--- config.mk ---
export PLATFORM = asap7
export DESIGN_NAME = game_ctrl_flat
export DESIGN_NICKNAME = d
export VERILOG_FILES = /design/src/rtl/game_ctrl_if.sv /design/src/rtl/game_ctrl.sv /design/src/flat_wrapper.sv
export SDC_FILE = /design/constraint.sdc
export NUM_CORES = 1
export LEC_CHECK = 0
export BUFFER_PORTS_ARGS = -buffer_cell BUFx2_ASAP7_75t_R
export CAP_MARGIN = 5
export CORE_ASPECT_RATIO = 1.5
export CORE_MARGIN = 1.2
export CORE_UTILIZATION = 30
export CORNER = TC
export CTS_CLUSTER_SIZE = 30
export DETAILED_ROUTE_END_ITERATION = 10
export PLACE_DENSITY = 0.52
export SYNTH_ARGS = -nofsm -noshare
export SYNTH_HDL_FRONTEND = slang
export SYNTH_SLANG_ARGS = --single-unit
--- constraint.sdc ---
# times in ps, capacitances in fF
create_clock -name clk_5 -period 254 [get_ports clk_5]
set_input_delay 12.7 -clock clk_5 [delete_from_list [all_inputs] [get_ports clk_5]]
set_output_delay 12.7 -clock clk_5 [all_outputs]
set_load 1 [all_outputs]
--- src/rtl/game_ctrl_if.sv ---
// Controller <-> snake datapath bundle: button pulses and status in, move commands and FSM status out.
interface game_ctrl_if;
  logic        btn_up;
  logic        btn_down;
  logic        btn_left;
  logic        btn_right;
  logic        btn_pause;
  logic        game_over;
  logic [10:0] score;
  logic [2:0]  key_stroke;
  logic        step_en;
  logic        soft_rst;
  logic [2:0]  state;
  logic [2:0]  level;

  modport master (
    input  btn_up, btn_down, btn_left, btn_right, btn_pause, game_over, score,
    output key_stroke, step_en, soft_rst, state, level
  );

  modport slave (
    output btn_up, btn_down, btn_left, btn_right, btn_pause, game_over, score,
    input  key_stroke, step_en, soft_rst, state, level
  );
endinterface

--- src/rtl/game_ctrl.sv ---
// Snake game controller: run/pause/over/win FSM, direction filtering and level-scaled move ticks.
// step_en, soft_rst and key_stroke are registered, one cycle after the condition that causes them.
module game_ctrl #(
  parameter logic [10:0] WIN_SCORE = 11'd100,
  parameter logic [2:0]  MAX_LEVEL = 3'd4
) (
  input  logic        clk_5,
  input  logic        rst,
  game_ctrl_if.master bus
);
  typedef enum logic [2:0] {
    IDLE   = 3'b000,
    RUN    = 3'b001,
    PAUSED = 3'b010,
    OVER   = 3'b011,
    WIN    = 3'b100
  } state_t;

  localparam logic [2:0] D_UP    = 3'b000;
  localparam logic [2:0] D_DOWN  = 3'b001;
  localparam logic [2:0] D_LEFT  = 3'b010;
  localparam logic [2:0] D_RIGHT = 3'b011;
  localparam logic [2:0] K_PAUSE = 3'b100;

  state_t     st;
  logic [2:0] cnt;
  logic [2:0] cur_dir;
  logic [2:0] nxt_dir;
  logic [2:0] key_q;
  logic       step_q;
  logic       soft_q;

  logic [7:0] score_div;
  logic [2:0] lvl;
  logic [2:0] thr;
  logic [2:0] press_dir;
  logic [2:0] step_dir;
  logic       press_any;
  logic       dir_ok;
  logic       win_hit;
  logic       step_hit;

  always_comb begin
    score_div = bus.score[10:3];
    lvl       = (score_div > {5'd0, MAX_LEVEL}) ? MAX_LEVEL : score_div[2:0];
    if (rst)
      lvl = 3'd0;
    // Period is 5-level, so a step fires once cnt reaches 4-level; using >= means
    // a level increase mid-count fires immediately rather than waiting for a wrap.
    thr       = 3'd4 - lvl;
    step_hit  = (cnt >= thr);
    win_hit   = (bus.score >= WIN_SCORE);
    press_any = bus.btn_up | bus.btn_down | bus.btn_left | bus.btn_right;
    press_dir = bus.btn_up   ? D_UP   :
                bus.btn_down ? D_DOWN :
                bus.btn_left ? D_LEFT : D_RIGHT;
    // Opposites share bit 1 and differ in bit 0 (UP/DOWN, LEFT/RIGHT).
    dir_ok    = press_any &&
                !((press_dir[1] == cur_dir[1]) && (press_dir[0] != cur_dir[0]));
    step_dir  = dir_ok ? press_dir : nxt_dir;
  end

  always_ff @(posedge clk_5) begin
    if (rst) begin
      st      <= IDLE;
      cnt     <= 3'd0;
      cur_dir <= D_RIGHT;
      nxt_dir <= D_RIGHT;
      key_q   <= K_PAUSE;
      step_q  <= 1'b0;
      soft_q  <= 1'b0;
    end else begin
      step_q <= 1'b0;
      soft_q <= 1'b0;
      key_q  <= K_PAUSE;
      case (st)
        IDLE: begin
          nxt_dir <= step_dir;
          if (press_any || bus.btn_pause) begin
            st  <= RUN;
            cnt <= 3'd0;
          end
        end
        RUN: begin
          nxt_dir <= step_dir;
          if (bus.game_over)
            st <= OVER;
          else if (win_hit)
            st <= WIN;
          else if (bus.btn_pause)
            st <= PAUSED;
          else if (step_hit) begin
            step_q  <= 1'b1;
            key_q   <= step_dir;
            cur_dir <= step_dir;
            cnt     <= 3'd0;
          end else
            cnt <= cnt + 3'd1;
        end
        PAUSED: begin
          if (bus.btn_pause) begin
            st  <= RUN;
            cnt <= 3'd0;
          end
        end
        OVER, WIN: begin
          if (bus.btn_pause) begin
            st      <= IDLE;
            soft_q  <= 1'b1;
            cur_dir <= D_RIGHT;
            nxt_dir <= D_RIGHT;
            cnt     <= 3'd0;
          end
        end
        default: st <= IDLE;
      endcase
    end
  end

  assign bus.key_stroke = key_q;
  assign bus.step_en    = step_q;
  assign bus.soft_rst   = soft_q;
  assign bus.state      = st;
  assign bus.level      = lvl;
endmodule

--- src/flat_wrapper.sv ---
// flat-port wrapper written by rule: the top's interface ports become plain ports
module game_ctrl_flat 
#(
  parameter logic [10:0] WIN_SCORE = 11'd100,
  parameter logic [2:0]  MAX_LEVEL = 3'd4
)
  (clk_5, rst, bus_btn_up, bus_btn_down, bus_btn_left, bus_btn_right, bus_btn_pause, bus_game_over, bus_score, bus_key_stroke, bus_step_en, bus_soft_rst, bus_state, bus_level);
  game_ctrl_if bus_i ();
  input  logic clk_5;
  input  logic rst;
  input wire logic [$bits(bus_i.btn_up)-1:0] bus_btn_up;
  input wire logic [$bits(bus_i.btn_down)-1:0] bus_btn_down;
  input wire logic [$bits(bus_i.btn_left)-1:0] bus_btn_left;
  input wire logic [$bits(bus_i.btn_right)-1:0] bus_btn_right;
  input wire logic [$bits(bus_i.btn_pause)-1:0] bus_btn_pause;
  input wire logic [$bits(bus_i.game_over)-1:0] bus_game_over;
  input wire logic [$bits(bus_i.score)-1:0] bus_score;
  output wire logic [$bits(bus_i.key_stroke)-1:0] bus_key_stroke;
  output wire logic [$bits(bus_i.step_en)-1:0] bus_step_en;
  output wire logic [$bits(bus_i.soft_rst)-1:0] bus_soft_rst;
  output wire logic [$bits(bus_i.state)-1:0] bus_state;
  output wire logic [$bits(bus_i.level)-1:0] bus_level;
  assign bus_i.btn_up = bus_btn_up;
  assign bus_i.btn_down = bus_btn_down;
  assign bus_i.btn_left = bus_btn_left;
  assign bus_i.btn_right = bus_btn_right;
  assign bus_i.btn_pause = bus_btn_pause;
  assign bus_i.game_over = bus_game_over;
  assign bus_i.score = bus_score;
  assign bus_key_stroke = bus_i.key_stroke;
  assign bus_step_en = bus_i.step_en;
  assign bus_soft_rst = bus_i.soft_rst;
  assign bus_state = bus_i.state;
  assign bus_level = bus_i.level;
  game_ctrl #(.WIN_SCORE(WIN_SCORE), .MAX_LEVEL(MAX_LEVEL)) u_core (.clk_5(clk_5), .rst(rst), .bus(bus_i));
endmodule
--- asap7_excerpts/config.mk ---
# Excerpt of asap7/config.mk
# A value set with ?= is a default, which the design's own settings replace.
export DONT_USE_CELLS          = *x1p*_ASAP7* *xp*_ASAP7*
export DONT_USE_CELLS          += SDF* ICG*
export PLACE_DENSITY ?= 0.60
export MIN_ROUTING_LAYER       ?= M2
export MIN_CLK_ROUTING_LAYER   ?= M4
export MAX_ROUTING_LAYER       ?= M7
--- asap7_excerpts/tech.lef ---
# Excerpt of asap7/lef/asap7_tech_1x_201209.lef
LAYER M2
  TYPE ROUTING ;
  DIRECTION HORIZONTAL ;
  WIDTH 0.018 ;
  PITCH 0.045 0.036 ;
END M2
LAYER M3
  TYPE ROUTING ;
  DIRECTION VERTICAL ;
  PITCH 0.036 ;
  WIDTH 0.018 ;
END M3
LAYER M4
  TYPE ROUTING ;
  DIRECTION HORIZONTAL ;
  PITCH 0.048 ;
  WIDTH 0.024 ;
END M4
LAYER M5
  TYPE ROUTING ;
  DIRECTION VERTICAL ;
  PITCH 0.048 ;
  WIDTH 0.024 ;
END M5
LAYER M6
  TYPE ROUTING ;
  DIRECTION HORIZONTAL ;
  PITCH 0.064 ;
  WIDTH 0.032 ;
END M6
LAYER M7
  TYPE ROUTING ;
  DIRECTION VERTICAL ;
  PITCH 0.064 ;
  WIDTH 0.032 ;
  TYPE ROUTING ;
  DIRECTION VERTICAL ;
END M7
# Excerpt of asap7/lef/asap7sc7p5t_28_R_1x_220121a.lef
SITE asap7sc7p5t
  CLASS CORE ;
  SIZE 0.054 BY 0.270 ;
END asap7sc7p5t
--- asap7_excerpts/setRC.tcl ---
# Excerpt of asap7/setRC.tcl
# kohm/um and fF/um, for estimates until the routed wires are extracted.
set_layer_rc -layer M2 -resistance 4.62311E-02 -capacitance 1.84542E-01
set_layer_rc -layer M3 -resistance 3.63251E-02 -capacitance 1.53955E-01
set_layer_rc -layer M4 -resistance 2.03083E-02 -capacitance 1.89434E-01
set_layer_rc -layer M5 -resistance 1.93005E-02 -capacitance 1.71593E-01
set_layer_rc -layer M6 -resistance 1.18619E-02 -capacitance 1.76146E-01
set_layer_rc -layer M7 -resistance 1.25311E-02 -capacitance 1.47030E-01
set_wire_rc -signal -resistance 3.23151E-02 -capacitance 1.73323E-01
set_wire_rc -clock -resistance 5.13971E-02 -capacitance 1.44549E-01
--- asap7_excerpts/cells.lib ---
/* An excerpt, not the whole library; the values are those that the flow read. Cells: for some kinds
   of gate, the type with the most total area after synthesis of run 1. It also covers part of the
   worst setup path after synthesis of run 1. Delay tables are given for some arcs of that path, cut
   to the rows and columns near its slews and loads. Where several tables fit an arc's edges, the
   slowest sets its delay; tables that set no delay on this path are left out. Units and nominal
   conditions, the same in each file, are given once. Other cells, attributes and tables are
   omitted. */
/* asap7/lib/NLDM/asap7sc7p5t_AO_RVT_TT_nldm_211120.lib.gz */
library (asap7sc7p5t_AO_RVT_TT_nldm_211120) {
  delay_model : table_lookup;
  capacitive_load_unit (1,ff);
  leakage_power_unit : "1pW";
  time_unit : "1ps";
  voltage_unit : "1V";
  input_threshold_pct_fall : 50;
  input_threshold_pct_rise : 50;
  nom_temperature : 25;
  nom_voltage : 0.7;
  output_threshold_pct_fall : 50;
  output_threshold_pct_rise : 50;
  slew_lower_threshold_pct_fall : 10;
  slew_lower_threshold_pct_rise : 10;
  slew_upper_threshold_pct_fall : 90;
  slew_upper_threshold_pct_rise : 90;
  operating_conditions (PVT_0P7V_25C) {
    process : 1;
    temperature : 25;
    voltage : 0.7;
  }
  lu_table_template (delay_template_7x7_x1) {
    variable_1 : input_net_transition;
    variable_2 : total_output_net_capacitance;
  }
  cell (AO221x1_ASAP7_75t_R) {
    area : 0.1458;
    pin (Y) {
      direction : output;
      function : "(A1 * A2) + (B1 * B2) + (C)";
      timing () {
        related_pin : "C";
        timing_sense : positive_unate;
        timing_type : combinational;
        when : "(A1 * !A2 * !B1 * !B2)";
        cell_rise (delay_template_7x7_x1) {
          index_1 ("10, 20, 40");
          index_2 ("0.72, 1.44");
          values ( \
            "19.5392, 22.7839", \
            "22.9005, 26.1287", \
            "28.5142, 31.8007" \
          );
        }
      }
    }
    pin (A1) {
      direction : input;
      capacitance : 0.47191;
      rise_capacitance : 0.464921;
      fall_capacitance : 0.47191;
    }
    pin (A2) {
      direction : input;
      capacitance : 0.437606;
      rise_capacitance : 0.435392;
      fall_capacitance : 0.437606;
    }
    pin (B1) {
      direction : input;
      capacitance : 0.517836;
      rise_capacitance : 0.517645;
      fall_capacitance : 0.517836;
    }
    pin (B2) {
      direction : input;
      capacitance : 0.484954;
      rise_capacitance : 0.484954;
      fall_capacitance : 0.479405;
    }
    pin (C) {
      direction : input;
      capacitance : 0.481658;
      rise_capacitance : 0.475252;
      fall_capacitance : 0.481658;
    }
  }
}
/* asap7/lib/NLDM/asap7sc7p5t_INVBUF_RVT_TT_nldm_220122.lib.gz */
library (asap7sc7p5t_INVBUF_RVT_TT_nldm_211120) {
  lu_table_template (delay_template_7x7_x1) {
    variable_1 : input_net_transition;
    variable_2 : total_output_net_capacitance;
  }
  cell (BUFx3_ASAP7_75t_R) {
    area : 0.08748;
    pin (Y) {
      direction : output;
      function : "A";
      timing () {
        related_pin : "A";
        timing_sense : positive_unate;
        timing_type : combinational;
        cell_rise (delay_template_7x7_x1) {
          index_1 ("10, 20, 40");
          index_2 ("5.76, 11.52, 23.04");
          values ( \
            "23.7218, 31.6066, 46.9681", \
            "26.961, 34.7612, 50.1283", \
            "32.3295, 40.228, 55.5787" \
          );
        }
      }
    }
    pin (A) {
      direction : input;
      capacitance : 0.62959;
      rise_capacitance : 0.62959;
      fall_capacitance : 0.629566;
    }
  }
  cell (INVx1_ASAP7_75t_R) {
    area : 0.04374;
    leakage_power () {
      value : 51.1588;
    }
    pin (Y) {
      direction : output;
      function : "!A";
    }
    pin (A) {
      direction : input;
      capacitance : 0.619928;
      rise_capacitance : 0.619928;
      fall_capacitance : 0.619647;
    }
  }
}
/* asap7/lib/NLDM/asap7sc7p5t_OA_RVT_TT_nldm_211120.lib.gz */
library (asap7sc7p5t_OA_RVT_TT_nldm_211120) {
  cell (OAI21x1_ASAP7_75t_R) {
    area : 0.11664;
    leakage_power () {
      value : 140.085;
    }
    pin (Y) {
      direction : output;
      function : "(!A1 * !A2) + (!B)";
    }
    pin (A1) {
      direction : input;
      capacitance : 1.1124;
      rise_capacitance : 1.1124;
      fall_capacitance : 1.09705;
    }
    pin (A2) {
      direction : input;
      capacitance : 0.952497;
      rise_capacitance : 0.952497;
      fall_capacitance : 0.952422;
    }
    pin (B) {
      direction : input;
      capacitance : 1.25069;
      rise_capacitance : 1.24855;
      fall_capacitance : 1.25069;
    }
  }
}
/* asap7/lib/NLDM/asap7sc7p5t_SEQ_RVT_TT_nldm_220123.lib */
library (asap7sc7p5t_SEQ_RVT_TT_nldm_220123) {
  lu_table_template (delay_template_7x7) {
    variable_1 : input_net_transition;
    variable_2 : total_output_net_capacitance;
  }
  cell (DFFHQNx1_ASAP7_75t_R) {
    area : 0.2916;
    leakage_power () {
      value : 229.737;
    }
    pin (QN) {
      direction : output;
      function : "IQN";
      timing () {
        related_pin : "CLK";
        timing_sense : non_unate;
        timing_type : rising_edge;
        cell_rise (delay_template_7x7) {
          index_1 ("5, 10");
          index_2 ("0.72, 1.44, 2.88");
          values ( \
            "46.8856, 51.7585, 59.6949", \
            "48.6113, 53.4897, 61.4278" \
          );
        }
      }
    }
    pin (CLK) {
      direction : input;
      capacitance : 0.474736;
      rise_capacitance : 0.474467;
      fall_capacitance : 0.474736;
    }
    pin (D) {
      direction : input;
      capacitance : 0.558822;
      rise_capacitance : 0.558822;
      fall_capacitance : 0.555706;
    }
    ff (IQN,IQNN) {
      clocked_on : "CLK";
      next_state : "!D";
    }
  }
}
/* asap7/lib/NLDM/asap7sc7p5t_SIMPLE_RVT_TT_nldm_211120.lib.gz */
library (asap7sc7p5t_SIMPLE_RVT_TT_nldm_211120) {
  lu_table_template (delay_template_7x7_x1) {
    variable_1 : input_net_transition;
    variable_2 : total_output_net_capacitance;
  }
  cell (AND2x4_ASAP7_75t_R) {
    area : 0.1458;
    pin (Y) {
      direction : output;
      function : "(A * B)";
      timing () {
        related_pin : "B";
        timing_sense : positive_unate;
        timing_type : combinational;
        cell_rise (delay_template_7x7_x1) {
          index_1 ("10, 20, 40");
          index_2 ("2.88, 5.76");
          values ( \
            "20.1789, 23.7591", \
            "23.3771, 26.9482", \
            "28.2726, 31.9331" \
          );
        }
      }
    }
    pin (A) {
      direction : input;
      capacitance : 1.02282;
      rise_capacitance : 1.02282;
      fall_capacitance : 1.00014;
    }
    pin (B) {
      direction : input;
      capacitance : 0.986417;
      rise_capacitance : 0.98545;
      fall_capacitance : 0.986417;
    }
  }
  cell (AND3x1_ASAP7_75t_R) {
    area : 0.08748;
    pin (Y) {
      direction : output;
      function : "(A * B * C)";
      timing () {
        related_pin : "C";
        timing_sense : positive_unate;
        timing_type : combinational;
        cell_rise (delay_template_7x7_x1) {
          index_1 ("5, 10, 20");
          index_2 ("0.72, 1.44, 2.88");
          values ( \
            "23.3016, 27.0503, 33.5195", \
            "24.2844, 28.0267, 34.4878", \
            "26.0358, 29.7683, 36.2138" \
          );
        }
      }
    }
    pin (A) {
      direction : input;
      capacitance : 0.589755;
      rise_capacitance : 0.589102;
      fall_capacitance : 0.589755;
    }
    pin (B) {
      direction : input;
      capacitance : 0.553015;
      rise_capacitance : 0.553015;
      fall_capacitance : 0.541101;
    }
    pin (C) {
      direction : input;
      capacitance : 0.55229;
      rise_capacitance : 0.55229;
      fall_capacitance : 0.539277;
    }
  }
  cell (NAND2x1_ASAP7_75t_R) {
    area : 0.08748;
    leakage_power () {
      value : 91.2355;
    }
    pin (Y) {
      direction : output;
      function : "(!A) + (!B)";
      timing () {
        related_pin : "B";
        timing_sense : negative_unate;
        timing_type : combinational;
        cell_fall (delay_template_7x7_x1) {
          index_1 ("10, 20, 40");
          index_2 ("1.44, 2.88, 5.76");
          values ( \
            "10.2745, 14.4145, 22.6994", \
            "13.1088, 17.7457, 25.9856", \
            "16.8992, 23.1671, 32.7547" \
          );
        }
      }
    }
    pin (A) {
      direction : input;
      capacitance : 0.990183;
      rise_capacitance : 0.990183;
      fall_capacitance : 0.953971;
    }
    pin (B) {
      direction : input;
      capacitance : 0.990331;
      rise_capacitance : 0.988843;
      fall_capacitance : 0.990331;
    }
  }
  cell (OR4x1_ASAP7_75t_R) {
    area : 0.10206;
    pin (Y) {
      direction : output;
      function : "(A) + (B) + (C) + (D)";
      timing () {
        related_pin : "C";
        timing_sense : positive_unate;
        timing_type : combinational;
        cell_fall (delay_template_7x7_x1) {
          index_1 ("20, 40, 80");
          index_2 ("2.88, 5.76, 11.52");
          values ( \
            "49.7185, 60.7637, 80.4681", \
            "53.553, 64.5761, 84.3151", \
            "59.9944, 71.2785, 91.1183" \
          );
        }
      }
    }
    pin (A) {
      direction : input;
      capacitance : 0.596175;
      rise_capacitance : 0.596175;
      fall_capacitance : 0.592498;
    }
    pin (B) {
      direction : input;
      capacitance : 0.551855;
      rise_capacitance : 0.541074;
      fall_capacitance : 0.551855;
    }
    pin (C) {
      direction : input;
      capacitance : 0.547777;
      rise_capacitance : 0.537029;
      fall_capacitance : 0.547777;
    }
    pin (D) {
      direction : input;
      capacitance : 0.567232;
      rise_capacitance : 0.554792;
      fall_capacitance : 0.567232;
    }
  }
}
## After elaboration in Yosys (flattened, before gate mapping)

Cells that the tools add are included.

- Input port bits: 19
- Bits in registers: 16
- Word-level logic and storage cells: 79
- Output and inout bits: 11

- $add $sub $neg: 2
- Magnitude comparators: 3
- Muxes and demuxes: 28
- Bitwise gates (word level): 6
- Reduce and logical (&&, ||, !) cells: 18
- Equal/unequal tests: 15

Operator list:

| operator | count |
|---|---|
| two-way mux 3 bit | 17 |
| case mux 3 bit (4 select lines) | 1 |
| AND reduction 6 bit | 2 |
| greater-or-equal comparator 11 x 7 -> 1 bit, second input constant | 1 |
| inequality test 2 bit, second input constant | 5 |
| case mux 3 bit (3 select lines) | 1 |
| > comparator 8 x 3 -> 1 bit, second input constant | 1 |
| two-way mux 2 bit | 4 |
| == test 3 x 2 -> 1 bit, second input constant | 2 |
| inequality test 2 x 1 -> 1 bit, second input constant | 3 |
| case mux 3 bit (2 select lines) | 1 |
| OR reduction 2 bit | 3 |
| OR reduction 6 bit | 1 |
| OR reduction 5 bit | 1 |
| inequality test 4 x 3 -> 1 bit, second input constant | 1 |
| case mux 2 bit (2 select lines) | 1 |
| AND reduction 4 bit | 1 |
| nonzero test 2 bit | 2 |
| adder 3 x 1 -> 3 bit, second input constant | 1 |
| == test 3 x 1 -> 1 bit, second input constant | 1 |
| == test 3 bit, second input constant | 1 |
| greater-or-equal comparator 3 bit | 1 |
| logical NOT 3 bit | 1 |
| two-way mux 1 bit | 3 |
| 11 further kinds | 16 |

## Depth between registers and ports, before layout

Gate-level depths: netlist of run 1.

- Depth after elaboration: 13
- Gate-level depth with buffers: 7
- Gate-level depth less buffers: 6

## Worst setup path after synthesis of run 1

No wires, ideal clock.

- Kind: reg2reg
- Start point: register u_core.st[1] (netlist: u_core.bus.state[1])
- End point: register u_core.st[0] (netlist: u_core.bus.state[0])
- Arrival time: 229.2 ps
- Data required time: 233.7 ps
- Stages on the path, launching flop included: 8
- Period minus slack after synthesis: 249.5 ps
- Setup time: 20.3 ps
- Setup slack: 4.5 ps
- Cell sequence: DFFHQNx1 -> BUFx3 -> AND2x4 -> NAND2x1 -> OR4x1 -> NAND2x1 -> AO221x1 -> AND3x1

- Word-level cells in the longest chain between the ends: 4

RTL lines:

| item | line | text |
|---|---|---|
| start, declared | game_ctrl.sv:25 | `state_t st;` |
| start signal, assigned | game_ctrl.sv:65 | `st <= IDLE;` |
| start signal, assigned | game_ctrl.sv:80 | `st <= RUN;` |
| start signal, assigned | game_ctrl.sv:87 | `st <= OVER;` |
| == test 3 x 2 -> 1 bit or == test 3 bit (tied branches) | game_ctrl.sv:76 | `case (st)` |
| OR reduction 2 bit | game_ctrl.sv:76 |  |
| inequality test 2 bit (no line) | -- |  |
| AND reduction 4 bit (no line) | -- |  |

Several ways; a longest one is shown, not always the timed one.
A chain may end at the register's enable or synchronous reset.

## Final worst setup path of run 1

- Start point: register u_core.st[2] (netlist: u_core.bus.state[2])
- End point: register u_core.cur_dir[0]

- Word-level cells in the longest chain between the ends: 4

RTL lines:

| item | line | text |
|---|---|---|
| == test 3 x 2 -> 1 bit or == test 3 bit (tied branches) | game_ctrl.sv:76 |  |
| OR reduction 2 bit | game_ctrl.sv:76 |  |
| inequality test 2 bit (no line) or nonzero test 2 bit (tied branches) | -- |  |
| AND reduction 6 bit (no line) | -- |  |
| end signal, assigned | game_ctrl.sv:95 | `cur_dir <= step_dir;` |
| end, declared | game_ctrl.sv:27 | `logic [2:0] cur_dir;` |

Several ways; a longest one is shown, not always the timed one.

## Cells and area after synthesis of run 1, for the excerpt's cell types

Instances and area:

| cell type | count | area of all instances (sq um) |
|---|---|---|
| DFFHQNx1 | 16 | 4.666 |
| INVx1 | 25 | 1.094 |
| NAND2x1 | 12 | 1.050 |
| OAI21x1 | 7 | 0.816 |
| AO221x1 | 4 | 0.583 |
| OR4x1 | 5 | 0.510 |
| AND3x1 | 5 | 0.437 |
| BUFx3 | 3 | 0.262 |
| AND2x4 | 1 | 0.146 |
| types not in the excerpt (22) | 64 | 6.955 |
| total | 142 | 16.519 |

## Worst setup path after synthesis of run 1, arc by arc

No wires, ideal clock.

- Kind: reg2reg
- Launch clock arrival: 0.0 ps

Arcs:

| cell type | pins | edge in and out | input transition (ps) | fanout | load (fF) | cell delay (ps) | output arrival (ps) |
|---|---|---|---|---|---|---|---|
| DFFHQNx1 | CLK->QN | rise->rise | 0.0 | 1 | 0.63 | 44.5 | 44.5 |
| BUFx3 | A->Y | rise->rise | 17.0 | 10 | 7.19 | 27.9 | 72.5 |
| AND2x4 | B->Y | rise->rise | 25.2 | 6 | 4.58 | 26.8 | 99.3 |
| NAND2x1 | B->Y | rise->fall | 15.5 | 4 | 2.78 | 15.9 | 115.2 |
| OR4x1 | C->Y | fall->fall | 24.5 | 4 | 3.14 | 51.6 | 166.8 |
| NAND2x1 | B->Y | fall->rise | 30.5 | 2 | 0.96 | 17.0 | 183.8 |
| AO221x1 | C->Y | rise->rise | 18.1 | 1 | 0.55 | 21.5 | 205.3 |
| AND3x1 | C->Y | rise->rise | 12.5 | 1 | 0.56 | 23.9 | 229.2 |

- Arrival time: 229.2 ps
- Data required time: 233.7 ps
- Setup slack: 4.5 ps

==> results of run 1 <==
-- flip-flops by register name (all words and copies together) (netlist names) --
name,cells
u_core.cnt,3
u_core.bus.soft_rst,1
u_core.bus.state,3
u_core.bus.step_en,1
u_core.cur_dir,2
u_core.nxt_dir,3
u_core.bus.key_stroke,3
-- area by class of cell --
cell class	instances	area share, %
inverters	25	4.980
repair buffers	44	15.94
flip-flops and latches	16	21.25
clock buffers	4	1.527
well taps	66	8.765
multi-input cells	95	47.54
-- cells by family (layout without fill, tap and decap cells) --
group | Yosys count | after routing | synth area share, %
flip-flops | 16 | 16 | 28.24
AND/OR/NAND/NOR | 52 | 52 | 30.01
AO/OA/AOI/OAI | 42 | 42 | 30.98
XOR/XNOR | 1 | 1 | 0.9709
buffers and inverters | 31 | 73 | 9.797
-- synthesized netlist by cell type --
| library cell | count |
|---|---|
| AND2x2_ASAP7_75t_R | 8 |
| AND2x4_ASAP7_75t_R | 1 |
| AND3x1_ASAP7_75t_R | 5 |
| AND4x1_ASAP7_75t_R | 1 |
| AND5x1_ASAP7_75t_R | 1 |
| AO211x2_ASAP7_75t_R | 1 |
| AO21x1_ASAP7_75t_R | 9 |
| AO221x1_ASAP7_75t_R | 4 |
| AOI211x1_ASAP7_75t_R | 3 |
| AOI21x1_ASAP7_75t_R | 5 |
| AOI22x1_ASAP7_75t_R | 1 |
| BUFx2_ASAP7_75t_R | 2 |
| BUFx3_ASAP7_75t_R | 3 |
| BUFx4f_ASAP7_75t_R | 1 |
| DFFHQNx1_ASAP7_75t_R | 16 |
| INVx1_ASAP7_75t_R | 25 |
| NAND2x1_ASAP7_75t_R | 12 |
| NAND3x1_ASAP7_75t_R | 1 |
| NOR2x1_ASAP7_75t_R | 5 |
| OA211x2_ASAP7_75t_R | 4 |
| OA21x2_ASAP7_75t_R | 6 |
| OA31x2_ASAP7_75t_R | 1 |
| OAI21x1_ASAP7_75t_R | 7 |
| OAI22x1_ASAP7_75t_R | 1 |
| OR2x2_ASAP7_75t_R | 2 |
| OR2x4_ASAP7_75t_R | 3 |
| OR3x1_ASAP7_75t_R | 5 |
| OR3x2_ASAP7_75t_R | 1 |
| OR4x1_ASAP7_75t_R | 5 |
| OR4x2_ASAP7_75t_R | 2 |
| XOR2x2_ASAP7_75t_R | 1 |
-- final timing paths --
kind	to	slack [ps]	depth (start not counted)
hold reg to reg	u_core.nxt_dir[2]	55	1
setup / recovery	u_core.cur_dir[0]	3	6
setup reg to reg	u_core.cur_dir[0]	3	6
hold / removal	u_core.cnt[2]	3	3
-- where the power goes --
group / internal [mW] / total [mW] / switching, mW
Sequential: 0.0833 / 0.0874 / 0.00416
Combinational: 0.0506 / 0.102 / 0.0510
Clock: 0.0194 / 0.0446 / 0.0252
-- worst register-to-register path, delay by kind of cell, from the launching register on --
kind / cells / stage delay, ps
AOI/OAI and AO/OA: 3 / 94
DFF: 1 / 74
and+or+nand+nor: 3 / 72
-- metal layers --
layer	up-vias	GRT usage, %	wire length, um
M7	-	0	0
M1	570	-	-
M3	51	11.73	205
M2	682	8.530	114
M6	0	0	0
M5	0	1.919	14
M4	15	1.451	24
-- per-stage QoR --
stage                     power (mW)  hold slack (ps)  TNS, ps
after global routing          0.2419            1.655   -2.671
after detailed placement      0.1892            46.95        0
after global placement        0.1881            45.79        0
after floorplan               0.1624            29.29        0
after CTS                     0.2318            1.423        0
final                         0.2336            2.779        0
-- repair_timing --
item                                    CTS  global route
setup buffers                             0             1
hold buffers                              1             0
endpoints found under the setup margin    0             4
resized for setup                         0             3
hold endpoints to repair                  1             0
==> report_table.html, run 1 <==
<table>
<tr><th>Metric</th><th>Value</th></tr>
<tr><th colspan="2">Place</th></tr>
<tr><td># port buffers</td><td>27</td></tr>
<tr><td>HPWL after detailed placement</td><td>309 um</td></tr>
<tr><td>Worst slack at placement</td><td>around 2.7 ps</td></tr>
<tr><td>DP Cell Count</td><td>244</td></tr>
<tr><td>Placed instance area</td><td>21.26 um2</td></tr>
<tr><td>Weighted congestion reported at the end of routability-driven placement</td><td>roughly 0.48</td></tr>
<tr><th colspan="2">Routing</th></tr>
<tr><td>Via count</td><td>around 1300</td></tr>
<tr><td>Post-Route WL</td><td>359 um</td></tr>
<tr><td>Post-detailed-route count of antenna-violating nets</td><td>0</td></tr>
<tr><td>Vias per Instance</td><td>5.272</td></tr>
<tr><td>Routed length per placed instance</td><td>1.436 um</td></tr>
<tr><td>Remaining routing DRC violations</td><td>0</td></tr>
<tr><td>Detailed-routing iteration count for the pre-antenna-repair pass</td><td>4</td></tr>
<tr><td>1st-iter DRT viols</td><td>22</td></tr>
<tr><th colspan="2">Worst setup path</th></tr>
<tr><td>Slowest cell delay on critical path</td><td>74 ps</td></tr>
<tr><td>Slowest library cell on the worst path</td><td>DFFHQNx1_ASAP7_75t_R</td></tr>
<tr><td>Origin of the critical flop-to-flop path</td><td>u_core.bus.state[2]</td></tr>
<tr><td>Critical Setup Path Class</td><td>flip-flop to flip-flop</td></tr>
<tr><td>Arrival time at the worst endpoint</td><td>285 ps</td></tr>
<tr><td>Startpoint type of the worst setup path</td><td>flip-flop</td></tr>
<tr><td>Required time at the worst-slack endpoint</td><td>287 ps</td></tr>
<tr><td>Count of buffering cells on the critical path with inverters included</td><td>0</td></tr>
<tr><td>Startpoint of the worst setup timing path</td><td>u_core.bus.state[2]</td></tr>
<tr><td>Maximum fanout along the worst path</td><td>5</td></tr>
<tr><td>Dominant delay contributor by cell family on the critical path</td><td>compound AO/OA/AOI/OAI gates</td></tr>
<tr><td>Kind of end point of the critical path</td><td>flip-flop</td></tr>
<tr><td>CP cell instances</td><td>AND2x4 -&gt; AND2x2 -&gt; OAI21x1 -&gt; OA211x2 -&gt; NAND2x1 -&gt; OA21x2</td></tr>
<tr><th colspan="2">Final layout</th></tr>
<tr><td>Fraction of layout cells with a size suffix above 1</td><td>~44%</td></tr>
<tr><td>Post-layout utilization of the core</td><td>41.11%</td></tr>
<tr><td>Final Instance Area</td><td>21.96 um2</td></tr>
<tr><td>Net count of the finished layout</td><td>204</td></tr>
<tr><td>Area Growth Syn to Fin</td><td>32.92%</td></tr>
<tr><td>Most frequent standard cell in the layout excluding fill and tap cells</td><td>BUFx2_ASAP7_75t_R</td></tr>
<tr><td>Fill cell instance count of the final layout</td><td>301</td></tr>
<tr><td>Number of antenna cells inserted</td><td>0</td></tr>
<tr><td>Register Area</td><td>4.666 um2</td></tr>
<tr><td>Highest-count cells in the layout ignoring fill and taps</td><td>BUFx2_ASAP7_75t_R (31), INVx1_ASAP7_75t_R (25), DFFHQNx1_ASAP7_75t_R (16)</td></tr>
<tr><td>Multi-input gate area</td><td>10.44 um2</td></tr>
<tr><td>Final cell count without fillers</td><td>250</td></tr>
<tr><th colspan="2">Global route</th></tr>
<tr><td>Vias in the first global route</td><td>1440</td></tr>
<tr><td>Global-route wire length before repair</td><td>~620 um</td></tr>
<tr><td>Total global-route track usage</td><td>~4.9%</td></tr>
<tr><td>Maximum number of pins on one net before global-route repair</td><td>11</td></tr>
<tr><td>Final global-route overflow total</td><td>0</td></tr>
<tr><th colspan="2">Floorplanning</th></tr>
<tr><td>Initial core utilization</td><td>a little under a third</td></tr>
<tr><td>Floorplan die width</td><td>between 8 and 9 um</td></tr>
<tr><td>Chip Height</td><td>11.49 um</td></tr>
<tr><td>Area of the core region</td><td>53.41 um2</td></tr>
<tr><td>I/O pin total</td><td>30</td></tr>
<tr><td>Number of standard-cell rows in the floorplan</td><td>33</td></tr>
<tr><td>Overall die area</td><td>97.16 um2</td></tr>
<tr><th colspan="2">Timing</th></tr>
<tr><td>Final setup violation count</td><td>0</td></tr>
<tr><td>Slew headroom</td><td>between 80% and 90%</td></tr>
<tr><td>Period utilisation layout</td><td>a little over nine tenths</td></tr>
<tr><td>Worst-margin pin slew</td><td>51.36 ps</td></tr>
<tr><td>Worst-case setup margin in the final layout</td><td>2.756 ps</td></tr>
<tr><td>Period minus WS final</td><td>251.2 ps</td></tr>
<tr><td>Final clock skew</td><td>4.311 ps</td></tr>
<tr><td>Setup repair after global routing missed its margin</td><td>true</td></tr>
<tr><td>Hold violation count in the final report</td><td>0</td></tr>
<tr><td>Max-slew violations</td><td>0</td></tr>
<tr><td>Max Freq</td><td>3980 MHz</td></tr>
<tr><th colspan="2">Synth</th></tr>
<tr><td>Mean Syn Cell Area</td><td>0.1163 um2</td></tr>
<tr><td>Synthesized Nets</td><td>approximately 160</td></tr>
<tr><td>Synth Warn #</td><td>1</td></tr>
<tr><td>Fraction of post-synthesis cell area in the top cell type by area</td><td>between 20% and 30%</td></tr>
<tr><td>Part of the Yosys area used for sequential elements</td><td>28.24%</td></tr>
<tr><td>Cell accounting for the most synthesized area</td><td>DFFHQNx1_ASAP7_75t_R</td></tr>
<tr><td>Combined area of all synthesized cells</td><td>16.52 um2</td></tr>
<tr><td>Top area cells in the synthesized netlist</td><td>DFFHQNx1_ASAP7_75t_R (28%), INVx1_ASAP7_75t_R (6.6%), NAND2x1_ASAP7_75t_R (6.4%), OAI21x1_ASAP7_75t_R (4.9%), AO21x1_ASAP7_75t_R (4.8%)</td></tr>
<tr><td>Gate count of the mapped netlist</td><td>around 140</td></tr>
<tr><td>Distinct cell type count of the synthesized netlist</td><td>31</td></tr>
<tr><td>Post-synthesis sequential element count</td><td>16</td></tr>
<tr><th colspan="2">Power and ir drop</th></tr>
<tr><td>Leakage power summed over all cells</td><td>19.02 nW</td></tr>
<tr><td>Largest vdd supply drop</td><td>0.001500 V</td></tr>
<tr><td>Pwr/cell area</td><td>~11000 nW/um2</td></tr>
<tr><th colspan="2">Flow run</th></tr>
<tr><td>Count of max-cap constraint violations</td><td>0</td></tr>
<tr><th colspan="2">Hold path</th></tr>
<tr><td>Startpoint of the lowest-slack hold path</td><td>rst</td></tr>
<tr><td>Hold Crit Class</td><td>primary input to flip-flop</td></tr>
<tr><th colspan="2">CTS</th></tr>
<tr><td>Root buffer cell</td><td>BUFx2_ASAP7_75t_R</td></tr>
<tr><td>Number of buffers inserted during clock tree synthesis</td><td>3</td></tr>
<tr><td>Maximum count of clock buffers along a single path</td><td>2</td></tr>
<tr><td>Number of H-tree levels</td><td>1</td></tr>
<tr><td>CTS tree</td><td>built</td></tr>
<tr><td>CTS Sinks</td><td>16</td></tr>
<tr><td>Clock transition at path regs</td><td>around 31 ps</td></tr>
<tr><td>Latest clock arrival within the worst-skew pair</td><td>45 ps</td></tr>
<tr><th colspan="2">Status</th></tr>
<tr><td>Status</td><td>finished clean</td></tr>
</table>
No activity file was read; power rests on OpenSTA's default activity.
==> inputs of run 2 (changes only) <==
- CTS_BUF_LIST: default -> BUFx8_ASAP7_75t_R
==> report_table.html, run 2 (synthesized netlist as in run 1, its figures left out) <==
<table>
<tr><th>Metric</th><th>Value</th></tr>
<tr><th colspan="2">Hold path</th></tr>
<tr><td>Hold Crit Class</td><td>primary input to flip-flop</td></tr>
<tr><th colspan="2">Power and ir drop</th></tr>
<tr><td>Fraction of power consumed by sequential logic</td><td>33.3%</td></tr>
<tr><td>Clock network power share</td><td>between 20% and 30%</td></tr>
<tr><td>Leakage power summed over all cells</td><td>19.25 nW</td></tr>
<tr><td>Pwr/cell area</td><td>12070 nW/um2</td></tr>
<tr><td>Int Pwr</td><td>about 190 uW</td></tr>
<tr><td>P_sw</td><td>79.35 uW</td></tr>
<tr><td>Largest vdd supply drop</td><td>0.002282 V</td></tr>
<tr><td>Relative contribution of combinational cells to total power</td><td>37.1%</td></tr>
<tr><td>Fraction of power spent switching nets</td><td>29.84%</td></tr>
<tr><th colspan="2">Global route</th></tr>
<tr><td>GR Util M3</td><td>around an eighth</td></tr>
<tr><td>Total global-route track usage</td><td>4.957%</td></tr>
<tr><td>Maximum number of pins on one net before global-route repair</td><td>11</td></tr>
<tr><td>Final global-route overflow total</td><td>0</td></tr>
<tr><td>Vias in the first global route</td><td>1447</td></tr>
<tr><td>Global routing's busiest layer</td><td>M3</td></tr>
<tr><td>M2 layer usage reported by global route</td><td>8.451%</td></tr>
<tr><td>Global routing usage on M4</td><td>~1.5%</td></tr>
<tr><td>Global-route wire length before repair</td><td>a little over 600 um</td></tr>
<tr><th colspan="2">Place</th></tr>
<tr><td>Weighted congestion reported at the end of routability-driven placement</td><td>just under 0.5</td></tr>
<tr><td>HPWL after detailed placement</td><td>309 um</td></tr>
<tr><td>DP Cell Count</td><td>between 200 and 250</td></tr>
<tr><td># port buffers</td><td>27</td></tr>
<tr><td>Worst slack at placement</td><td>2.722 ps</td></tr>
<tr><th colspan="2">Routing</th></tr>
<tr><td>Routed length per placed instance</td><td>1.442 um</td></tr>
<tr><td>Detailed-routing iteration count for the pre-antenna-repair pass</td><td>2</td></tr>
<tr><td>Post-Route WL</td><td>~360 um</td></tr>
<tr><td>Remaining routing DRC violations</td><td>0</td></tr>
<tr><td>Vias per Instance</td><td>5.273</td></tr>
<tr><td>Via count</td><td>around 1300</td></tr>
<tr><td>Post-detailed-route count of antenna-violating nets</td><td>0</td></tr>
<tr><td>1st-iter DRT viols</td><td>21</td></tr>
<tr><th colspan="2">Floorplanning</th></tr>
<tr><td>Floorplan die width</td><td>8.458 um</td></tr>
<tr><td>Area of the core region</td><td>53.41 um2</td></tr>
<tr><td>Overall die area</td><td>97.16 um2</td></tr>
<tr><td>Number of standard-cell rows in the floorplan</td><td>33</td></tr>
<tr><td>Chip Height</td><td>approximately 11 um</td></tr>
<tr><td>Initial core utilization</td><td>30.93%</td></tr>
<tr><td>I/O pin total</td><td>30</td></tr>
<tr><th colspan="2">Timing</th></tr>
<tr><td>Worst-case setup margin in the final layout</td><td>between 6 and 7 ps</td></tr>
<tr><td>Max Freq</td><td>4049 MHz</td></tr>
<tr><td>Final setup violation count</td><td>0</td></tr>
<tr><td>Worst-margin pin slew</td><td>53.56 ps</td></tr>
<tr><td>Fin Hold WS</td><td>7.603 ps</td></tr>
<tr><td>Period utilisation layout</td><td>97.25%</td></tr>
<tr><td>Final clock skew</td><td>between 1.5 and 2 ps</td></tr>
<tr><td>Max-slew violations</td><td>0</td></tr>
<tr><td>Setup repair after global routing missed its margin</td><td>true</td></tr>
<tr><td>Hold violation count in the final report</td><td>0</td></tr>
<tr><td>Slew headroom</td><td>83.26%</td></tr>
<tr><td>Period minus WS final</td><td>roughly 250 ps</td></tr>
<tr><th colspan="2">CTS</th></tr>
<tr><td>Number of H-tree levels</td><td>1</td></tr>
<tr><td>Post-CTS setup buffer count</td><td>0</td></tr>
<tr><td>Post-cts gate resize count</td><td>0</td></tr>
<tr><td>CTS tree</td><td>built</td></tr>
<tr><td>Maximum count of clock buffers along a single path</td><td>2</td></tr>
<tr><td>Number of buffers inserted during clock tree synthesis</td><td>3</td></tr>
<tr><td>Latest clock arrival within the worst-skew pair</td><td>44 ps</td></tr>
<tr><td>Root buffer cell</td><td>BUFx8_ASAP7_75t_R</td></tr>
<tr><td>Clock transition at path regs</td><td>14 ps</td></tr>
<tr><td>CTS Sinks</td><td>16</td></tr>
<tr><th colspan="2">Worst setup path</th></tr>
<tr><td>Arrival time at the worst endpoint</td><td>286 ps</td></tr>
<tr><td>Required time at the worst-slack endpoint</td><td>293 ps</td></tr>
<tr><td>Startpoint type of the worst setup path</td><td>flip-flop</td></tr>
<tr><td>Critical Setup Path Class</td><td>flip-flop to flip-flop</td></tr>
<tr><td>Maximum fanout along the worst path</td><td>5</td></tr>
<tr><td>Kind of end point of the critical path</td><td>flip-flop</td></tr>
<tr><th colspan="2">Final layout</th></tr>
<tr><td>Net count of the finished layout</td><td>203</td></tr>
<tr><td>Area Growth Syn to Fin</td><td>33.36%</td></tr>
<tr><td>Highest-count cells in the layout ignoring fill and taps</td><td>BUFx2_ASAP7_75t_R (28), INVx1_ASAP7_75t_R (25), DFFHQNx1_ASAP7_75t_R (16)</td></tr>
<tr><td>Final cell count without fillers</td><td>249</td></tr>
<tr><td>Post-layout utilization of the core</td><td>41.25%</td></tr>
<tr><td>Number of antenna cells inserted</td><td>0</td></tr>
<tr><td>Most frequent standard cell in the layout excluding fill and tap cells</td><td>BUFx2_ASAP7_75t_R</td></tr>
<tr><td>Fraction of layout cells with a size suffix above 1</td><td>42.08%</td></tr>
<tr><th colspan="2">Status</th></tr>
<tr><td>Status</td><td>finished clean</td></tr>
<tr><th colspan="2">Flow run</th></tr>
<tr><td>Count of max-cap constraint violations</td><td>0</td></tr>
</table>
-- run 2: layer usage --
metal  vias to the layer above  share of wire (%)  wire (um)
M1                         568                  -          -
M2                         694                 33        118
M3                          39                 57        206
M4                          12                6.1         22
M5                           0                3.3         12
M6                           0                  0          0
M7                           -                  0          0
-- run 2: through the flow --
step	total power [mW]	cell area [um2]	setup TNS, ps
floorplan	0.1624	16.52	0
detailed placement	0.1892	21.26	0
CTS	0.2673	22.03	0
global route	0.2743	22.03	-0.07841
global placement	0.1881	21.26	0
finish	0.2659	22.03	0
-- run 2: final timing paths --
path                                           from           endpoint  slack, ps  cells after the start
worst max-delay path            u_core.bus.state[1]      u_core.cnt[2]          7                      7
worst min-delay path                            rst      u_core.cnt[2]          8                      3
worst max register to register  u_core.bus.state[1]      u_core.cnt[2]          7                      7
worst min register to register    u_core.nxt_dir[2]  u_core.nxt_dir[2]         55                      1
-- run 2: final cells by class --
class                           count  area [um2]
Clock buffer                        4      0.6998
Sequential cell                    16       4.666
Inverter                           25       1.094
Multi-Input combinational cell     95       10.24
Fill cell                         308       31.38
Timing Repair Buffer               43       3.412
Tap cell                           66       1.925
-- run 2: what timing repair did --
item | in CTS | in global routing
endpoints found under the hold margin | 1 | 0
hold buffers | 1 | 0
setup endpoints to repair | 0 | 1
-- run 2: power groups by stage --
| stage | clock network, mW | logic (mW) | registers [mW] |
|---|---|---|---|
| detailed placement | 0 | 0.0984 | 0.0908 |
| floorplan | 0 | 0.0722 | 0.0902 |
| global route | 0.0819 | 0.104 | 0.0888 |
| finish | 0.0788 | 0.0986 | 0.0885 |
| global placement | 0 | 0.0973 | 0.0907 |
| CTS | 0.0797 | 0.0990 | 0.0886 |
-- run 2: critical path: stages, from the launching register on --
cell	delay (ps)
DFFHQNx1_ASAP7_75t_R	62
BUFx3_ASAP7_75t_R	28
NOR2x1_ASAP7_75t_R	10
AO221x1_ASAP7_75t_R	32
OR2x4_ASAP7_75t_R	36
NAND3x1_ASAP7_75t_R	35
OR4x1_ASAP7_75t_R	28
AOI21x1_ASAP7_75t_R	9
==> inputs of run 3 (changes only) <==
- ABC_AREA: default -> 1
- PLACE_DENSITY: 0.52 -> 0.51
==> report_table.html, run 3 <==
<table>
<tr><th>Metric</th><th>Value</th></tr>
<tr><th colspan="2">CTS</th></tr>
<tr><td>Latest clock arrival within the worst-skew pair</td><td>44 ps</td></tr>
<tr><td>Maximum count of clock buffers along a single path</td><td>2</td></tr>
<tr><td>Root buffer cell</td><td>BUFx8_ASAP7_75t_R</td></tr>
<tr><td>Number of H-tree levels</td><td>1</td></tr>
<tr><td>CTS tree</td><td>built</td></tr>
<tr><td>CTS Sinks</td><td>16</td></tr>
<tr><td>Number of buffers inserted during clock tree synthesis</td><td>3</td></tr>
<tr><td>Clock transition at path regs</td><td>between 10 and 15 ps</td></tr>
<tr><th colspan="2">Power and ir drop</th></tr>
<tr><td>Clock network power share</td><td>25.3%</td></tr>
<tr><td>Leakage power summed over all cells</td><td>roughly 20 nW</td></tr>
<tr><td>Int Pwr</td><td>201.2 uW</td></tr>
<tr><td>P_sw</td><td>~110 uW</td></tr>
<tr><td>Largest vdd supply drop</td><td>0.003410 V</td></tr>
<tr><td>Fraction of power consumed by sequential logic</td><td>30.9%</td></tr>
<tr><td>Relative contribution of combinational cells to total power</td><td>43.7%</td></tr>
<tr><td>Pwr/cell area</td><td>~13000 nW/um2</td></tr>
<tr><td>Fraction of power spent switching nets</td><td>between 30% and 40%</td></tr>
<tr><th colspan="2">Timing</th></tr>
<tr><td>Period minus WS final</td><td>about 260 ps</td></tr>
<tr><td>Final clock skew</td><td>1.401 ps</td></tr>
<tr><td>Hold violation count in the final report</td><td>0</td></tr>
<tr><td>Max Freq</td><td>3873 MHz</td></tr>
<tr><td>Fin Hold WS</td><td>5.963 ps</td></tr>
<tr><td>Max-slew violations</td><td>0</td></tr>
<tr><td>Slew headroom</td><td>80.93%</td></tr>
<tr><td>Worst-case setup margin in the final layout</td><td>-4.200 ps</td></tr>
<tr><td>Period utilisation layout</td><td>101.7%</td></tr>
<tr><td>Final setup violation count</td><td>4</td></tr>
<tr><td>Worst-margin pin slew</td><td>roughly 60 ps</td></tr>
<tr><td>Accumulated negative setup slack</td><td>-7.145 ps</td></tr>
<tr><td>Setup repair after global routing missed its margin</td><td>true</td></tr>
<tr><th colspan="2">Routing</th></tr>
<tr><td>M4 wire len</td><td>17 um</td></tr>
<tr><td>Detailed-routing iteration count for the pre-antenna-repair pass</td><td>2</td></tr>
<tr><td>Total length of routed M3 wires</td><td>~190 um</td></tr>
<tr><td>Vias per Instance</td><td>~4.9</td></tr>
<tr><td>Post-Route WL</td><td>around 340 um</td></tr>
<tr><td>Post-detailed-route count of antenna-violating nets</td><td>0</td></tr>
<tr><td>Via count</td><td>1307</td></tr>
<tr><td>Remaining routing DRC violations</td><td>0</td></tr>
<tr><td>1st-iter DRT viols</td><td>17</td></tr>
<tr><td>M2 WL</td><td>roughly 120 um</td></tr>
<tr><td>Routed length per placed instance</td><td>1.269 um</td></tr>
<tr><th colspan="2">Synth</th></tr>
<tr><td>Part of the Yosys area used for sequential elements</td><td>25.36%</td></tr>
<tr><td>Cell accounting for the most synthesized area</td><td>DFFHQNx1_ASAP7_75t_R</td></tr>
<tr><td>Combined area of all synthesized cells</td><td>18.40 um2</td></tr>
<tr><td>Synthesized Nets</td><td>173</td></tr>
<tr><td>Post-synthesis sequential element count</td><td>16</td></tr>
<tr><td>Distinct cell type count of the synthesized netlist</td><td>27</td></tr>
<tr><td>Top cells by count, synth</td><td>INVx1_ASAP7_75t_R (26), NOR2x1_ASAP7_75t_R (21), DFFHQNx1_ASAP7_75t_R (16)</td></tr>
<tr><td>Top area cells in the synthesized netlist</td><td>DFFHQNx1_ASAP7_75t_R (25%), NOR2x1_ASAP7_75t_R (10%), AOI21x1_ASAP7_75t_R (8.9%), OAI21x1_ASAP7_75t_R (7.6%), INVx1_ASAP7_75t_R (6.2%)</td></tr>
<tr><td>Mean Syn Cell Area</td><td>0.1195 um2</td></tr>
<tr><td>Fraction of post-synthesis cell area in the top cell type by area</td><td>25.36%</td></tr>
<tr><td>Synth Warn #</td><td>1</td></tr>
<tr><td>Count leader, synth</td><td>INVx1_ASAP7_75t_R</td></tr>
<tr><td>Predominant post-synthesis flop cell</td><td>DFFHQNx1_ASAP7_75t_R</td></tr>
<tr><td>Gate count of the mapped netlist</td><td>154</td></tr>
<tr><td>Fraction of registers with async set/reset</td><td>0%</td></tr>
<tr><th colspan="2">Place</th></tr>
<tr><td>DP Cell Count</td><td>259</td></tr>
<tr><td>HPWL after detailed placement</td><td>306.2 um</td></tr>
<tr><td>Weighted congestion reported at the end of routability-driven placement</td><td>0.4920</td></tr>
<tr><td># port buffers</td><td>27</td></tr>
<tr><td>Placed instance area</td><td>around 23 um2</td></tr>
<tr><th colspan="2">Floorplanning</th></tr>
<tr><td>Overall die area</td><td>105.4 um2</td></tr>
<tr><td>Number of standard-cell rows in the floorplan</td><td>34</td></tr>
<tr><td>Area of the core region</td><td>58.00 um2</td></tr>
<tr><td>Chip Height</td><td>11.99 um</td></tr>
<tr><td>Initial core utilization</td><td>about a third</td></tr>
<tr><td>I/O pin total</td><td>30</td></tr>
<tr><td>Floorplan die width</td><td>8.794 um</td></tr>
<tr><th colspan="2">Final layout</th></tr>
<tr><td>Net count of the finished layout</td><td>220</td></tr>
<tr><td>Final cell count without fillers</td><td>268</td></tr>
<tr><td>Final Instance Area</td><td>24.30 um2</td></tr>
<tr><td>Fraction of layout cells with a size suffix above 1</td><td>43.50%</td></tr>
<tr><td>Number of antenna cells inserted</td><td>0</td></tr>
<tr><td>Post-layout utilization of the core</td><td>between 40% and 50%</td></tr>
<tr><td>Highest-count cells in the layout ignoring fill and taps</td><td>BUFx2_ASAP7_75t_R (29), INVx1_ASAP7_75t_R (26), NOR2x1_ASAP7_75t_R (21)</td></tr>
<tr><td>Fill cell instance count of the final layout</td><td>294</td></tr>
<tr><td>Area Growth Syn to Fin</td><td>32.09%</td></tr>
<tr><td>Most frequent standard cell in the layout excluding fill and tap cells</td><td>BUFx2_ASAP7_75t_R</td></tr>
<tr><th colspan="2">Status</th></tr>
<tr><td>Status</td><td>complete, but fails checks</td></tr>
<tr><td>Failing checks</td><td>negative setup slack</td></tr>
<tr><th colspan="2">Flow run</th></tr>
<tr><td>Count of max-cap constraint violations</td><td>0</td></tr>
<tr><th colspan="2">Worst setup path</th></tr>
<tr><td>Depth of the worst register-to-register path</td><td>7</td></tr>
<tr><td>Required time at the worst-slack endpoint</td><td>288 ps</td></tr>
<tr><td>Kind of end point of the critical path</td><td>flip-flop</td></tr>
<tr><td>Setup crit end</td><td>u_core.bus.state[0]</td></tr>
<tr><td>Startpoint type of the worst setup path</td><td>flip-flop</td></tr>
<tr><td>Worst setup slack for register-to-register paths</td><td>-4 ps</td></tr>
<tr><td>Maximum fanout along the worst path</td><td>6</td></tr>
<tr><td>Arrival time at the worst endpoint</td><td>between 200 and 300 ps</td></tr>
<tr><td>Origin of the critical flop-to-flop path</td><td>u_core.bus.state[1]</td></tr>
<tr><td>Critical Setup Path Class</td><td>flip-flop to flip-flop</td></tr>
<tr><td>Reg2reg end</td><td>u_core.bus.state[0]</td></tr>
<tr><td>Startpoint of the worst setup timing path</td><td>u_core.bus.state[1]</td></tr>
<tr><th colspan="2">Global route</th></tr>
<tr><td>Total global-route track usage</td><td>4.257%</td></tr>
<tr><td>Maximum number of pins on one net before global-route repair</td><td>10</td></tr>
<tr><td>Vias in the first global route</td><td>~1300</td></tr>
<tr><td>Final global-route overflow total</td><td>0</td></tr>
<tr><td>Global-route wire length before repair</td><td>about 580 um</td></tr>
<tr><th colspan="2">Hold path</th></tr>
<tr><td>Hold Crit Class</td><td>primary input to flip-flop</td></tr>
</table>
run 3: metrics by stage:
| step | power (mW) | worst slack [ps] |
|---|---|---|
| finish | 0.3130 | -4.200 |
| global route | 0.3245 | -11.81 |
| detailed placement | 0.2330 | -7.419 |
| global placement | 0.2312 | -4.921 |
| floorplan | 0.2046 | -2.574 |
| CTS | 0.3116 | -2.338 |
run 3: how the worst min path moves through the flow:
stage,start,cells past startpoint,end
2_1_floorplan,bus_btn_pause,1,u_core.bus.soft_rst
3_3_place_gp,bus_btn_pause,2,u_core.bus.soft_rst
3_5_place_dp,bus_btn_pause,2,u_core.bus.soft_rst
4_1_cts,bus_game_over,3,u_core.bus.state[2]
5_1_grt,bus_game_over,3,u_core.bus.state[2]
6_report,bus_game_over,3,u_core.bus.state[2]
run 3: kinds of logic after synthesis:
family / Yosys count / share of synthesized area, %
buf+inv: 36 / 11.33
xor+xnor: 2 / 1.743
flops: 16 / 25.36
simple gates: 64 / 39.30
compound gates: 36 / 22.27
run 3: final cells by class:
type	instances	area (um2)	share of cell area [%]
Multi-Input combinational cell	102	11.71	48.17
Tap cell	68	1.983	8.158
Sequential cell	16	4.695	19.32
Timing Repair Buffer	43	3.397	13.98
Inverter	35	1.823	7.498
Clock buffer	4	0.6998	2.879
run 3: per-layer routing:
metal	part of all wire (%)	up-vias	track usage, %
M1	-	570	-
M3	55	38	9.542
M5	5.0	0	1.868
M2	34	685	7.645
M7	0	-	0
M4	5.0	14	1.435
M6	0	0	0
run 3: worst max-delay path, cell delays in order, from the launching register on:
cell,delay (ps)
DFFHQNx2_ASAP7_75t_R,72
AND2x4_ASAP7_75t_R,30
INVx4_ASAP7_75t_R,7
OR3x1_ASAP7_75t_R,26
OR4x2_ASAP7_75t_R,53
NAND2x2_ASAP7_75t_R,26
NOR2x1_ASAP7_75t_R,20
NOR2x2_ASAP7_75t_R,12
run 3: timing repair:
item	in CTS	in global routing
setup buffers	1	2
endpoints found under the setup margin	3	7
hold buffers	2	0
endpoints found under the hold margin	3	0
resized for setup	0	1
pin swaps	5	8
run 3: power groups by stage:
| stage | clock, mW | sequential [mW] | combinational, mW |
|---|---|---|---|
| finish | 0.0793 | 0.0969 | 0.137 |
| detailed placement | 0 | 0.0993 | 0.134 |
| global placement | 0 | 0.0988 | 0.132 |
| global route | 0.0825 | 0.0976 | 0.144 |
| floorplan | 0 | 0.0986 | 0.106 |
| CTS | 0.0799 | 0.0970 | 0.135 |
